### src/rtl/lzw_pkg.sv
// Shared definitions for the LZW encoder core and its output code packer.
//   DEFAULT_HASH_WIDTH : default code width in bits, shared with the encoder.
//   packer_state_t     : packer FSM states.
//   bytes_for_codes(n) : number of output bytes produced by n codes once the
//                        final partial byte is padded (ceil(n*width/8)).
package lzw_pkg;

    localparam int DEFAULT_HASH_WIDTH = 12;

    typedef enum logic [1:0] {
        RUN  = 2'd0,
        PAD  = 2'd1,
        DONE = 2'd2
    } packer_state_t;

    function automatic int bytes_for_codes(input int n);
        return (n * DEFAULT_HASH_WIDTH + 7) / 8;
    endfunction

endpackage

### src/rtl/lzw_code_packer.sv
// LZW output code packer.
// Accepts HASH_WIDTH-bit codes on a valid/ready handshake, packs them LSB-first
// into a bit accumulator and emits the stream as bytes on a second valid/ready
// handshake. A flush pulse drains the accumulator, zero-pads the last partial
// byte and then raises a sticky done.
// Ports:
//   clk, rst                     : clock, synchronous active-low reset
//   code_in/code_valid/code_ready: code input handshake
//   flush                        : end-of-file pulse
//   byte_out/byte_valid/byte_ready: byte output handshake
//   done                         : all bits emitted, sticky until reset
//   byte_count, code_count       : wrapping counters of bytes emitted / codes taken
// Every output is a flop, so nothing on the input side reaches an output in
// the same cycle; during reset all outputs are held low.
module lzw_code_packer
    import lzw_pkg::*;
#(
    parameter int HASH_WIDTH = DEFAULT_HASH_WIDTH,
    parameter int ACC_WIDTH  = 24,
    parameter int CNT_WIDTH  = 16
) (
    input  logic                  clk,
    input  logic                  rst,
    input  logic [HASH_WIDTH-1:0] code_in,
    input  logic                  code_valid,
    output logic                  code_ready,
    input  logic                  flush,
    output logic [7:0]            byte_out,
    output logic                  byte_valid,
    input  logic                  byte_ready,
    output logic                  done,
    output logic [CNT_WIDTH-1:0]  byte_count,
    output logic [CNT_WIDTH-1:0]  code_count
);

    localparam int BW = $clog2(ACC_WIDTH + 1);

    packer_state_t          state_q, state_d;
    logic [ACC_WIDTH-1:0]   acc_q, acc_d;
    logic [BW-1:0]          bit_cnt_q, bit_cnt_d;
    logic                   flush_pend_q, flush_pend_d;
    logic [CNT_WIDTH-1:0]   byte_cnt_q, byte_cnt_d;
    logic [CNT_WIDTH-1:0]   code_cnt_q, code_cnt_d;
    logic                   code_ready_q, code_ready_d;
    logic                   byte_valid_q, byte_valid_d;
    logic [7:0]             byte_out_q, byte_out_d;
    logic                   done_q, done_d;

    logic                   pop_s;
    logic                   push_s;
    logic [ACC_WIDTH-1:0]   acc_pop_s;
    logic [BW-1:0]          cnt_pop_s;

    // Next-state logic: pop is applied first so a same-cycle push lands at the
    // post-pop offset, then the FSM and the registered outputs are derived
    // from the resulting next state.
    always_comb begin
        pop_s        = byte_valid_q && byte_ready;
        push_s       = code_valid && code_ready_q;

        acc_pop_s    = acc_q;
        cnt_pop_s    = bit_cnt_q;
        acc_d        = acc_q;
        bit_cnt_d    = bit_cnt_q;
        flush_pend_d = flush_pend_q;
        byte_cnt_d   = byte_cnt_q;
        code_cnt_d   = code_cnt_q;
        state_d      = state_q;

        if (pop_s) begin
            acc_pop_s  = acc_q >> 4'd8;
            byte_cnt_d = byte_cnt_q + CNT_WIDTH'(1);
            if (state_q == PAD) begin
                cnt_pop_s = '0;
            end else begin
                cnt_pop_s = bit_cnt_q - BW'(8);
            end
        end else begin
            acc_pop_s = acc_q;
            cnt_pop_s = bit_cnt_q;
        end

        if (push_s) begin
            acc_d      = acc_pop_s | (ACC_WIDTH'(code_in) << cnt_pop_s);
            bit_cnt_d  = cnt_pop_s + BW'(HASH_WIDTH);
            code_cnt_d = code_cnt_q + CNT_WIDTH'(1);
        end else begin
            acc_d     = acc_pop_s;
            bit_cnt_d = cnt_pop_s;
        end

        // A flush only counts once, and only while still streaming.
        if (flush && (state_q == RUN) && !flush_pend_q) begin
            flush_pend_d = 1'b1;
        end else begin
            flush_pend_d = flush_pend_q;
        end

        case (state_q)
            RUN: begin
                if (flush_pend_q && (bit_cnt_d < BW'(8))) begin
                    state_d = PAD;
                end else begin
                    state_d = RUN;
                end
            end
            PAD: begin
                if ((bit_cnt_q == '0) || pop_s) begin
                    state_d = DONE;
                end else begin
                    state_d = PAD;
                end
            end
            DONE:    state_d = DONE;
            default: state_d = RUN;
        endcase

        code_ready_d = (state_d == RUN) && !flush_pend_d &&
                       (bit_cnt_d <= BW'(ACC_WIDTH - HASH_WIDTH));
        byte_valid_d = ((state_d == RUN) && (bit_cnt_d >= BW'(8))) ||
                       ((state_d == PAD) && (bit_cnt_d != '0));
        byte_out_d   = acc_d[7:0];
        done_d       = (state_d == DONE);
    end

    // State and output registers with synchronous active-low reset.
    always_ff @(posedge clk) begin
        if (!rst) begin
            state_q      <= RUN;
            acc_q        <= '0;
            bit_cnt_q    <= '0;
            flush_pend_q <= 1'b0;
            byte_cnt_q   <= '0;
            code_cnt_q   <= '0;
            code_ready_q <= 1'b0;
            byte_valid_q <= 1'b0;
            byte_out_q   <= 8'h00;
            done_q       <= 1'b0;
        end else begin
            state_q      <= state_d;
            acc_q        <= acc_d;
            bit_cnt_q    <= bit_cnt_d;
            flush_pend_q <= flush_pend_d;
            byte_cnt_q   <= byte_cnt_d;
            code_cnt_q   <= code_cnt_d;
            code_ready_q <= code_ready_d;
            byte_valid_q <= byte_valid_d;
            byte_out_q   <= byte_out_d;
            done_q       <= done_d;
        end
    end

    assign code_ready = code_ready_q;
    assign byte_valid = byte_valid_q;
    assign byte_out   = byte_out_q;
    assign done       = done_q;
    assign byte_count = byte_cnt_q;
    assign code_count = code_cnt_q;

endmodule

### config.mk
export PLATFORM = ihp-sg13g2
export DESIGN_NAME = lzw_code_packer
export DESIGN_NICKNAME = d
export VERILOG_FILES = /design/src/rtl/lzw_pkg.sv /design/src/rtl/lzw_code_packer.sv
export SDC_FILE = /design/constraint.sdc
export NUM_CORES = 1
export LEC_CHECK = 0
export ABC_AREA = 1
export BUFFER_PORTS_ARGS = -buffer_cell sg13g2_buf_2
export CAP_MARGIN = 20
export CELL_PAD_IN_SITES_DETAIL_PLACEMENT = 1
export CELL_PAD_IN_SITES_GLOBAL_PLACEMENT = 2
export CORE_MARGIN = 20
export CORE_UTILIZATION = 32
export DETAILED_ROUTE_END_ITERATION = 16
export PLACE_DENSITY = 0.88
export SLEW_MARGIN = 0
export SYNTH_ARGS = -nofsm -noshare
export SYNTH_HDL_FRONTEND = slang
export SYNTH_SLANG_ARGS = --single-unit
export TNS_END_PERCENT = 1
### constraint.sdc
create_clock -name clk -period 1.48 [get_ports clk]
set_input_delay 0.148 -clock clk [delete_from_list [all_inputs] [get_ports clk]]
set_output_delay 0.148 -clock clk [all_outputs]
set_load 0.03 [all_outputs]
==> run summary, run 1 <==
status -> complete, but fails checks
failing checks -> max-fanout violations
Worst-Margin Slew -> 280 ps
largest net degree at the start of global routing -> 17
worst r2r dst -> byte_count[15]
Synth top area share -> 46.9%
antenna violations before repair -> 0
XOR/XNOR Fraction of Synth Area -> 0.842%
Leakage -> 699 nW
initial core utilization -> 32.8%
n_diodes -> 0
compound-cell area share of the yosys netlist -> 9.26%
CTS root buffer -> buf_8
gp weighted congestion -> 0.513
post-DR vias/cell -> 5.20
port buffer count -> 59
Max Clock Skew -> 4.68 ps
die width -> 187 µm
Max clock buf depth -> 2
initial drt markers -> 180
Slew HR -> 88.8%
buffer and inverter count on the worst path -> 1
Achievable Freq -> 685 MHz
FF-to-FF Start -> byte_valid
routed vias -> 3813
Area contributors post-synth -> dfrbpq_1 47%, nand2_1 11%, nor2_1 6.5%
CP startpoint -> byte_valid
Hold Path Class -> in -> reg
CP endpoint kind -> flop
remaining antenna violation count -> 0
period utilisation layout -> 98.7%
register-to-register setup slack -> 20 ps
final setup fails -> 0
fin crit period -> 1460 ps
Critical Path RT -> 1650 ps
Die Y -> 187 µm
Yosys cell types -> 27
Slew Limit Fails -> 0
Synth Area per Inst -> 13.3 µm²
cell family with most CP delay -> simple AND/OR/NAND/NOR gates
CTS buffer count -> 17
I/O pin cnt -> 60
cts hold-fix bufs -> 0
worst-path maximum fanout -> 5
Worst path max stage delay -> 200 ps
Layout Utilization -> 44.5%
final instance area -> 0.00936 mm²
Max-Cap Viols -> 0
Crit path arrival time -> 1630 ps
number of synthesis warnings -> 1
critical-path cell list -> nand2_2 -> buf_2 -> nor2_2 -> nand4_1 -> nor3_2 -> nand4_1 -> nor3_2 -> nand3_1 -> nand2b_2 -> nor2b_2
post-synthesis instance total -> 517
Tot Pwr -> 0.00620 W
Crit. path cell count -> 10
worst reg-to-reg path cell count -> 10
Yosys top cell by area -> dfrbpq_1
number of well taps -> 0
die area -> 0.0349 mm²
worst setup path end -> byte_count[15]
Hold Fails Final Rpt -> 0
RSZ-0062 raised after global routing -> yes
CP max stage cell -> nor3_2
Nets -> 738
sequential share of the synthesized area -> 46.9%
drt first pass iters -> 4
post-synthesis mux area share -> 0%
share of layout cells above drive strength 1 -> 18.0%
CTS tree -> done
CTS H-tree lvls -> 4
Seq cells post-synth -> 66
Peak VDD IR -> 29500 µV
GRT Overall Usage -> 6.16%
core region area -> 0.0210 mm²
# DRC -> 0
Clock transition at path regs -> 30 ps
wire length per cell -> 21.4 µm
drt total wl -> 15700 µm
row count -> 38
hpwl dp -> 12500 µm
number of global-route vias before repair -> 4093
pwr/cell area -> 663 mW/mm²
clk sinks -> 66
total grt overflow -> 0
number of fillers in the final layout -> 1573
global-route wire length before repair -> 24700 µm
critical path class -> reg -> reg
main combinational cell family by area after synthesis -> simple AND/OR/NAND/NOR gates
Simple-Gate Fraction of Synth Area -> 35.2%
Skew-Pair Late Insertion Delay -> 290 ps
Post-Syn Area -> 0.00689 mm²
P&R area growth vs syn -> 35.8%
max-fanout violation count -> 1
Placed Area -> 0.00831 mm²
crit start category -> flop
timing repair:
| item | CTS | global route |
|---|---|---|
| pin swaps | 1 | 8 |
| endpoints found under the setup margin | 4 | 34 |
| gates resized for setup | 2 | 25 |
| setup buffers | 0 | 14 |
flip-flops by register name, indices dropped and copies added, names as in the netlist:
register,flops
acc_q,24
bit_cnt_q,5
byte_count,16
byte_valid,1
code_count,16
code_ready,1
flush_pend_q,1
state_q,2
cells in the final DEF (no fill, tap or decap), types with 16 or more instances in the layout:
| cell type | instances |
|---|---|
| nor2_1 | 58 |
| buf_16 | 16 |
| dfrbpq_1 | 62 |
| inv_1 | 66 |
| buf_1 | 72 |
| nor3_1 | 30 |
| nand2_1 | 97 |
| a21oi_1 | 37 |
| nand3_1 | 40 |
| o21ai_1 | 27 |
| buf_2 | 68 |
| tiehi | 66 |
worst min-delay path by stage:
| stage | from | cells after the start | end |
|---|---|---|---|
| detailed placement | acc_q[20] | 2 | acc_q[20] |
| floorplan | flush_pend_q | 2 | flush_pend_q |
| global placement | acc_q[18] | 2 | acc_q[18] |
| global route | rst | 2 | state_q[0] |
| CTS | rst | 3 | code_count[15] |
| finish | rst | 3 | code_count[15] |
synthesized netlist by cell type (all sizes together):
cell    count
a221oi      1
inv        54
nor3       36
xnor2       4
nor2       66
and2        8
tiehi       1
nand3      40
a21oi      38
nand2     109
a21o        1
a22oi       2
buf        30
o21ai      27
nor2b       8
nand3b      2
nand2b     17
nand4       7
dfrbpq     66
where the power goes:
group | total (W) | internal, W | switching, W
registers | 0.00272 | 0.00266 | 0.0000560
logic | 0.00116 | 0.000463 | 0.000698
clock network | 0.00232 | 0.00164 | 0.000677
per-stage QoR:
step	setup TNS [ps]	std cells	hold slack, ps	setup slack (ps)
final	0	733	73.9	19.4
after global routing	-1990	733	72.3	-94.5
after CTS	-24.5	719	57.9	-16.7
after detailed placement	-241	688	302	-56.1
after global placement	-17.8	688	296	-15.1
after floorplan	-3.14	582	282	-3.14
routing by layer:
layer / GRT usage, % / share of wire (%) / wire (µm) / vias up
Metal5: 0 / 0 / 0 / -
Metal4: 0 / 1.4 / 217 / 0
Metal3: 9.64 / 41 / 6500 / 37
Metal2: 15.7 / 57 / 8960 / 1705
Metal1: - / - / - / 2071
cell type report:
cell class,instances,area (µm²),area share (%)
multi-input cells,366,3200,34.2
inverters,54,298,3.18
clock inverters,14,76.2,0.814
tie cells,66,479,5.12
flip-flops and latches,66,3240,34.6
clock buffers,17,749,8.01
repair buffers,150,1320,14.1
worst register-to-register path, stage by stage, from the launching register on:
cell	delay (ps)
dfrbpq_2	190
nand2_2	70
buf_2	90
nor2_2	70
nand4_1	130
nor3_2	110
nand4_1	170
nor3_2	200
nand3_1	170
nand2b_2	50
nor2b_2	100
kinds of logic (layout without fill, tap and decap cells):
family                    after synthesis  after routing
and+or+nand+nor                       293            293
AOI/OAI and AO/OA                      69             69
xor gates and xnor gates                4              4
other                                   1             66
buffers and inverters                  84            235
DFF                                    66             66
No activity file was read; power rests on OpenSTA's default activity.
==> run 2: changes to the inputs <==
PLACE_DENSITY = 0.86   (was 0.88)
==> run summary, run 2 (synthesis results as in run 1) <==
share of layout cells above drive strength 1 -> 18.9% (+0.84 points)
max reg flops -> 24 (unchanged)
gp weighted congestion -> 0.513 (unchanged)
largest net degree at the start of global routing -> 17 (unchanged)
total grt overflow -> 0 (unchanged)
Slew HR -> 90.9% (+2.1 points)
global-route wire length before repair -> 25200 µm (+2.0%)
post-DR vias/cell -> 5.13 (-1.5%)
pwr/cell area -> 656 mW/mm² (-0.98%)
drt first pass iters -> 4 (unchanged)
final setup fails -> 0 (unchanged)
n_diodes -> 0 (unchanged)
antenna violations before repair -> 0 (unchanged)
Skew-Pair Late Insertion Delay -> 300 ps (about the same)
Hold Fails Final Rpt -> 0 (unchanged)
# DRC -> 0 (unchanged)
final hold slack -> 59.0 ps (-14.9 ps)
CTS buffer count -> 17 (unchanged)
initial core utilization -> 32.8% (unchanged)
Tot Pwr -> 0.00618 W (-0.39%)
Max Clock Skew -> 7.89 ps (+3.21 ps)
remaining antenna violation count -> 0 (unchanged)
die area -> 0.0349 mm² (unchanged)
Top reg by flops -> acc_q
number of global-route vias before repair -> 4062 (-0.76%)
CTS root buffer -> buf_8
Post-Place Cells -> 685 (-0.44%)
Achievable Freq -> 689 MHz (+0.64%)
failing checks -> max-fanout violations
Peak VDD IR -> 13100 µV (-55%)
initial drt markers -> 164 (-8.9%)
worst-path maximum fanout -> 5 (unchanged)
wire length per cell -> 21.3 µm (-0.46%)
final instance area -> 0.00942 mm² (+0.60%)
Crit path arrival time -> 1630 ps (about the same)
Max clock buf depth -> 2 (unchanged)
cts hold-fix bufs -> 0 (unchanged)
I/O pin cnt -> 60 (unchanged)
highest metal used -> Metal4
Metal3 Wirelength -> 6210 µm (-4.5%)
routed wl Metal4 -> 213 µm (-1.8%)
Max-Cap Viols -> 0 (unchanged)
status -> complete, but fails checks
Worst-Margin Slew -> 228 ps (-51.7 ps)
CTS H-tree lvls -> 4 (unchanged)
Leakage -> 698 nW (about the same)
core region area -> 0.0210 mm² (unchanged)
number of well taps -> 0 (unchanged)
die width -> 187 µm (unchanged)
hpwl dp -> 12400 µm (-0.58%)
register-to-register setup slack -> 30 ps (about the same)
Placed Area -> 0.00830 mm² (about the same)
Finished Layout Cells -> 732 (-0.14%)
clk sinks -> 66 (unchanged)
period utilisation layout -> 98.1% (-0.63 points)
P&R area growth vs syn -> 36.6%
most common cell after layout, fill and taps aside -> nand2_1
CP endpoint kind -> flop
row count -> 38 (unchanged)
drt total wl -> 15600 µm (-0.60%)
commonest cells after routing, fill and taps aside -> 94 x nand2_1, 70 x buf_1, 69 x buf_2, 66 x tiehi, 65 x inv_1
Critical Path RT -> 1660 ps (about the same)
routed vias -> 3752 (-1.6%)
fin crit period -> 1450 ps (-9.33 ps)
Metal2 Wirelength -> 9160 µm (+2.2%)
RSZ-0062 raised after global routing -> yes
Die Y -> 187 µm (unchanged)
Slew Limit Fails -> 0 (unchanged)
GRT Overall Usage -> 6.31% (+0.15 points)
Clock transition at path regs -> 30 ps (about the same)
max-fanout violation count -> 1 (unchanged)
Nets -> 737 (-0.14%)
Hold Path Class -> in -> reg
port buffer count -> 59 (unchanged)
crit start category -> flop
CTS tree -> done
critical path class -> reg -> reg
Layout Utilization -> 44.8% (+0.27 points)
[run 2: changes by cell type in the layout (fill, tap and decap cells not counted), sizes merged]
cell / previous run / this run
buf: 167 / 166
[run 2: worst paths after layout]
| path | endpoint | cells past startpoint | start |
|---|---|---|---|
| worst min register to register | acc_q[21] | 2 | acc_q[21] |
| worst max-delay path | byte_count[15] | 10 | byte_valid |
| worst max register to register | byte_count[15] | 10 | byte_valid |
| worst min-delay path | code_count[14] | 3 | rst |
[run 2: critical path, stage by stage, from the launching register on]
cell and delay, ps:
dfrbpq_2 180, nand2_2 80, nor2_2 100, nand4_1 160, nor3_2 110, nand4_1 110
buf_2 110, nor3_2 170, nand3_1 170, nand2b_2 50, nor2b_2 90
[run 2: cell type report]
cell class,count,area [µm²]
fill,1570,11600
sequential,66,3240
multi-input combinational,366,3220
timing repair buffer,149,1350
clock buffer,17,749
tie,66,479
inverter,54,303
clock inverter,14,76.2
[run 2: layer usage]
layer	up-vias	global-route usage, %
Metal1	2073	-
Metal5	-	0
Metal4	0	0
Metal2	1648	16.7
Metal3	31	9.34
[run 2: what timing repair did]
item / in CTS / in global routing
setup buffers: 0 / 16
gates resized for setup: 2 / 31
pin swaps: 1 / 15
setup endpoints to repair: 11 / 33
[run 2: metrics by stage]
step,TNS [ps],setup WS [ps]
global placement,-36.3,-14.5
CTS,0,1.56
finish,0,28.7
floorplan,-3.14,-3.14
global route,-2000,-112
detailed placement,-382,-57.9
[run 2: where the power goes]
| group | switching (W) | internal, W | total, W |
|---|---|---|---|
| clock network | 0.000667 | 0.00164 | 0.00231 |
| logic | 0.000694 | 0.000452 | 0.00115 |
| registers | 0.0000570 | 0.00266 | 0.00272 |
| total | 0.00142 | 0.00476 | 0.00618 |
==> run 3: changes to the inputs <==
CORE_UTILIZATION = 36   (was 32)
PLACE_DENSITY = 0.91   (was 0.86)
clock period = 1.5 ns   (was 1.48 ns; I/O delays follow)
==> run summary, run 3 (synthesis results as in run 1) <==
gp weighted congestion -> 0.511 (-0.45%)
clk sinks -> 66 (unchanged)
worst-path maximum fanout -> 6 (+1)
port buffer count -> 59 (unchanged)
post-DR vias/cell -> 5.22 (+1.8%)
period utilisation layout -> 98.7% (+0.68 points)
Clock transition at path regs -> 30 ps (about the same)
failing checks -> max-fanout violations
Leakage -> 544 nW (-22%)
Max Clock Skew -> 4.20 ps (-3.69 ps)
routed wl Metal4 -> 81 µm (-62%)
initial core utilization -> 37.8% (+5.0 points)
critical path class -> reg -> reg
drt first pass iters -> 4 (unchanged)
Die Y -> 178 µm (-4.5%)
# DRC -> 0 (unchanged)
row count -> 35 (-7.9%)
CTS root buffer -> buf_4
Layout Utilization -> 48.9% (+4.1 points)
I/O pin cnt -> 60 (unchanged)
Tot Pwr -> 0.00520 W (-16%)
number of well taps -> 0 (unchanged)
Skew-Pair Late Insertion Delay -> 320 ps (+20 ps)
Crit path arrival time -> 1680 ps (+50 ps)
Achievable Freq -> 675 MHz (-2.0%)
Worst-Margin Slew -> 245 ps (+16.3 ps)
pwr/cell area -> 583 mW/mm² (-11%)
Metal2 Wirelength -> 8710 µm (-4.9%)
status -> complete, but fails checks
share of layout cells above drive strength 1 -> 19.0% (+0.15 points)
max-fanout violation count -> 1 (unchanged)
total grt overflow -> 0 (unchanged)
cts hold-fix bufs -> 0 (unchanged)
Hold Path Class -> in -> reg
CP endpoint kind -> flop
global-route wire length before repair -> 24500 µm (-3.0%)
largest net degree at the start of global routing -> 17 (unchanged)
die area -> 0.0318 mm² (-8.8%)
fin crit period -> 1480 ps (+29.8 ps)
most common cell after layout, fill and taps aside -> nand2_1
wire length per cell -> 21.4 µm (+0.37%)
crit start category -> flop
Peak VDD IR -> 6320 µV (-52%)
Hold Fails Final Rpt -> 0 (unchanged)
initial drt markers -> 124 (-24%)
antenna violations before repair -> 0 (unchanged)
Slew HR -> 90.2% (-0.65 points)
drt total wl -> 15400 µm (-1.1%)
remaining antenna violation count -> 0 (unchanged)
core region area -> 0.0182 mm² (-13%)
Metal3 Wirelength -> 6620 µm (+6.5%)
hpwl dp -> 12500 µm (+0.70%)
n_diodes -> 0 (unchanged)
P&R area growth vs syn -> 29.3%
RSZ-0062 raised after global routing -> yes
highest metal used -> Metal4
max reg flops -> 24 (unchanged)
CTS H-tree lvls -> 4 (unchanged)
CTS buffer count -> 17 (unchanged)
final setup fails -> 0 (unchanged)
routed vias -> 3762 (+0.27%)
GRT Overall Usage -> 6.61% (+0.30 points)
CTS tree -> done
number of fillers in the final layout -> 1386 (-12%)
Critical Path RT -> 1700 ps (+40 ps)
Max-Cap Viols -> 0 (unchanged)
Top reg by flops -> acc_q
die width -> 178 µm (-4.5%)
Nets -> 726 (-1.5%)
Max clock buf depth -> 2 (unchanged)
commonest cells after routing, fill and taps aside -> 99 x nand2_1, 73 x buf_2, 66 x inv_1, 66 x tiehi, 64 x dfrbpq_1
Slew Limit Fails -> 0 (unchanged)
number of global-route vias before repair -> 4053 (-0.22%)
[run 3: changes by cell type in the layout (fill, tap and decap cells not counted), moves of 2 or more]
| cell | delta |
|---|---|
| nor2_1 | -2 |
| nor2_2 | +2 |
| nand2_2 | -5 |
| and2_1 | -3 |
| buf_8 | +11 |
| buf_2 | +4 |
| buf_16 | -16 |
| nand2_1 | +5 |
| buf_1 | -12 |
| buf_4 | +2 |
| and2_2 | +3 |
[run 3: path summary, 6_finish.rpt]
kind | depth (start not counted) | end | startpoint | slack, ps
max | 13 | acc_q[8] | byte_valid | 20
min | 3 | code_count[15] | rst | 40
max reg2reg | 13 | acc_q[8] | byte_valid | 20
min reg2reg | 2 | acc_q[21] | acc_q[21] | 310
[run 3: power by group]
part	switching [W]	internal, W
clock network	0.000538	0.000829
registers	0.0000553	0.00262
logic	0.000688	0.000467
total	0.00128	0.00392
[run 3: stage by stage]
step                      setup TNS, ps  hold slack, ps  instances  setup WS (ps)  cell area, µm²
after detailed placement           -424             298        679          -59.6            8260
after global routing              -1130            16.1        721           -100            8910
final                                 0            37.3        721           18.9            8910
after CTS                             0            25.4        710           3.06            8740
after floorplan                       0             282        582           16.9            7370
after global placement             -135             293        677          -21.2            8250
[run 3: per-layer routing]
metal	GRT usage, %	vias to the layer above
Metal5	0	-
Metal4	0	0
Metal3	10.5	23
Metal2	16.7	1700
Metal1	-	2039
[run 3: layout make-up]
type / instances / area, µm² / area share [%]
Clock inverter: 14 / 76.2 / 0.855
Inverter: 54 / 298 / 3.34
Multi-Input combinational cell: 366 / 3210 / 36.0
Tie cell: 66 / 479 / 5.37
Clock buffer: 17 / 392 / 4.40
Timing Repair Buffer: 138 / 1220 / 13.7
Sequential cell: 66 / 3240 / 36.3
[run 3: repair_timing]
action                     4_1_cts  5_1_grt
gates resized for setup          2       25
pin swaps                        0       14
setup buffers                    0       11
hold endpoints to repair         0        0
setup endpoints to repair       11       36
[run 3: worst max-delay path, stage by stage (launching register included)]
cell and delay (ps):
dfrbpq_2 190, nand2_2 100, nor2_2 130, nor2_2 90, buf_4 100, o21ai_1 130, buf_1 100, nand2_1 50
and2_2 90, nand2_1 50, nand3_1 100, o21ai_1 80, nand2_1 80, a21oi_1 70
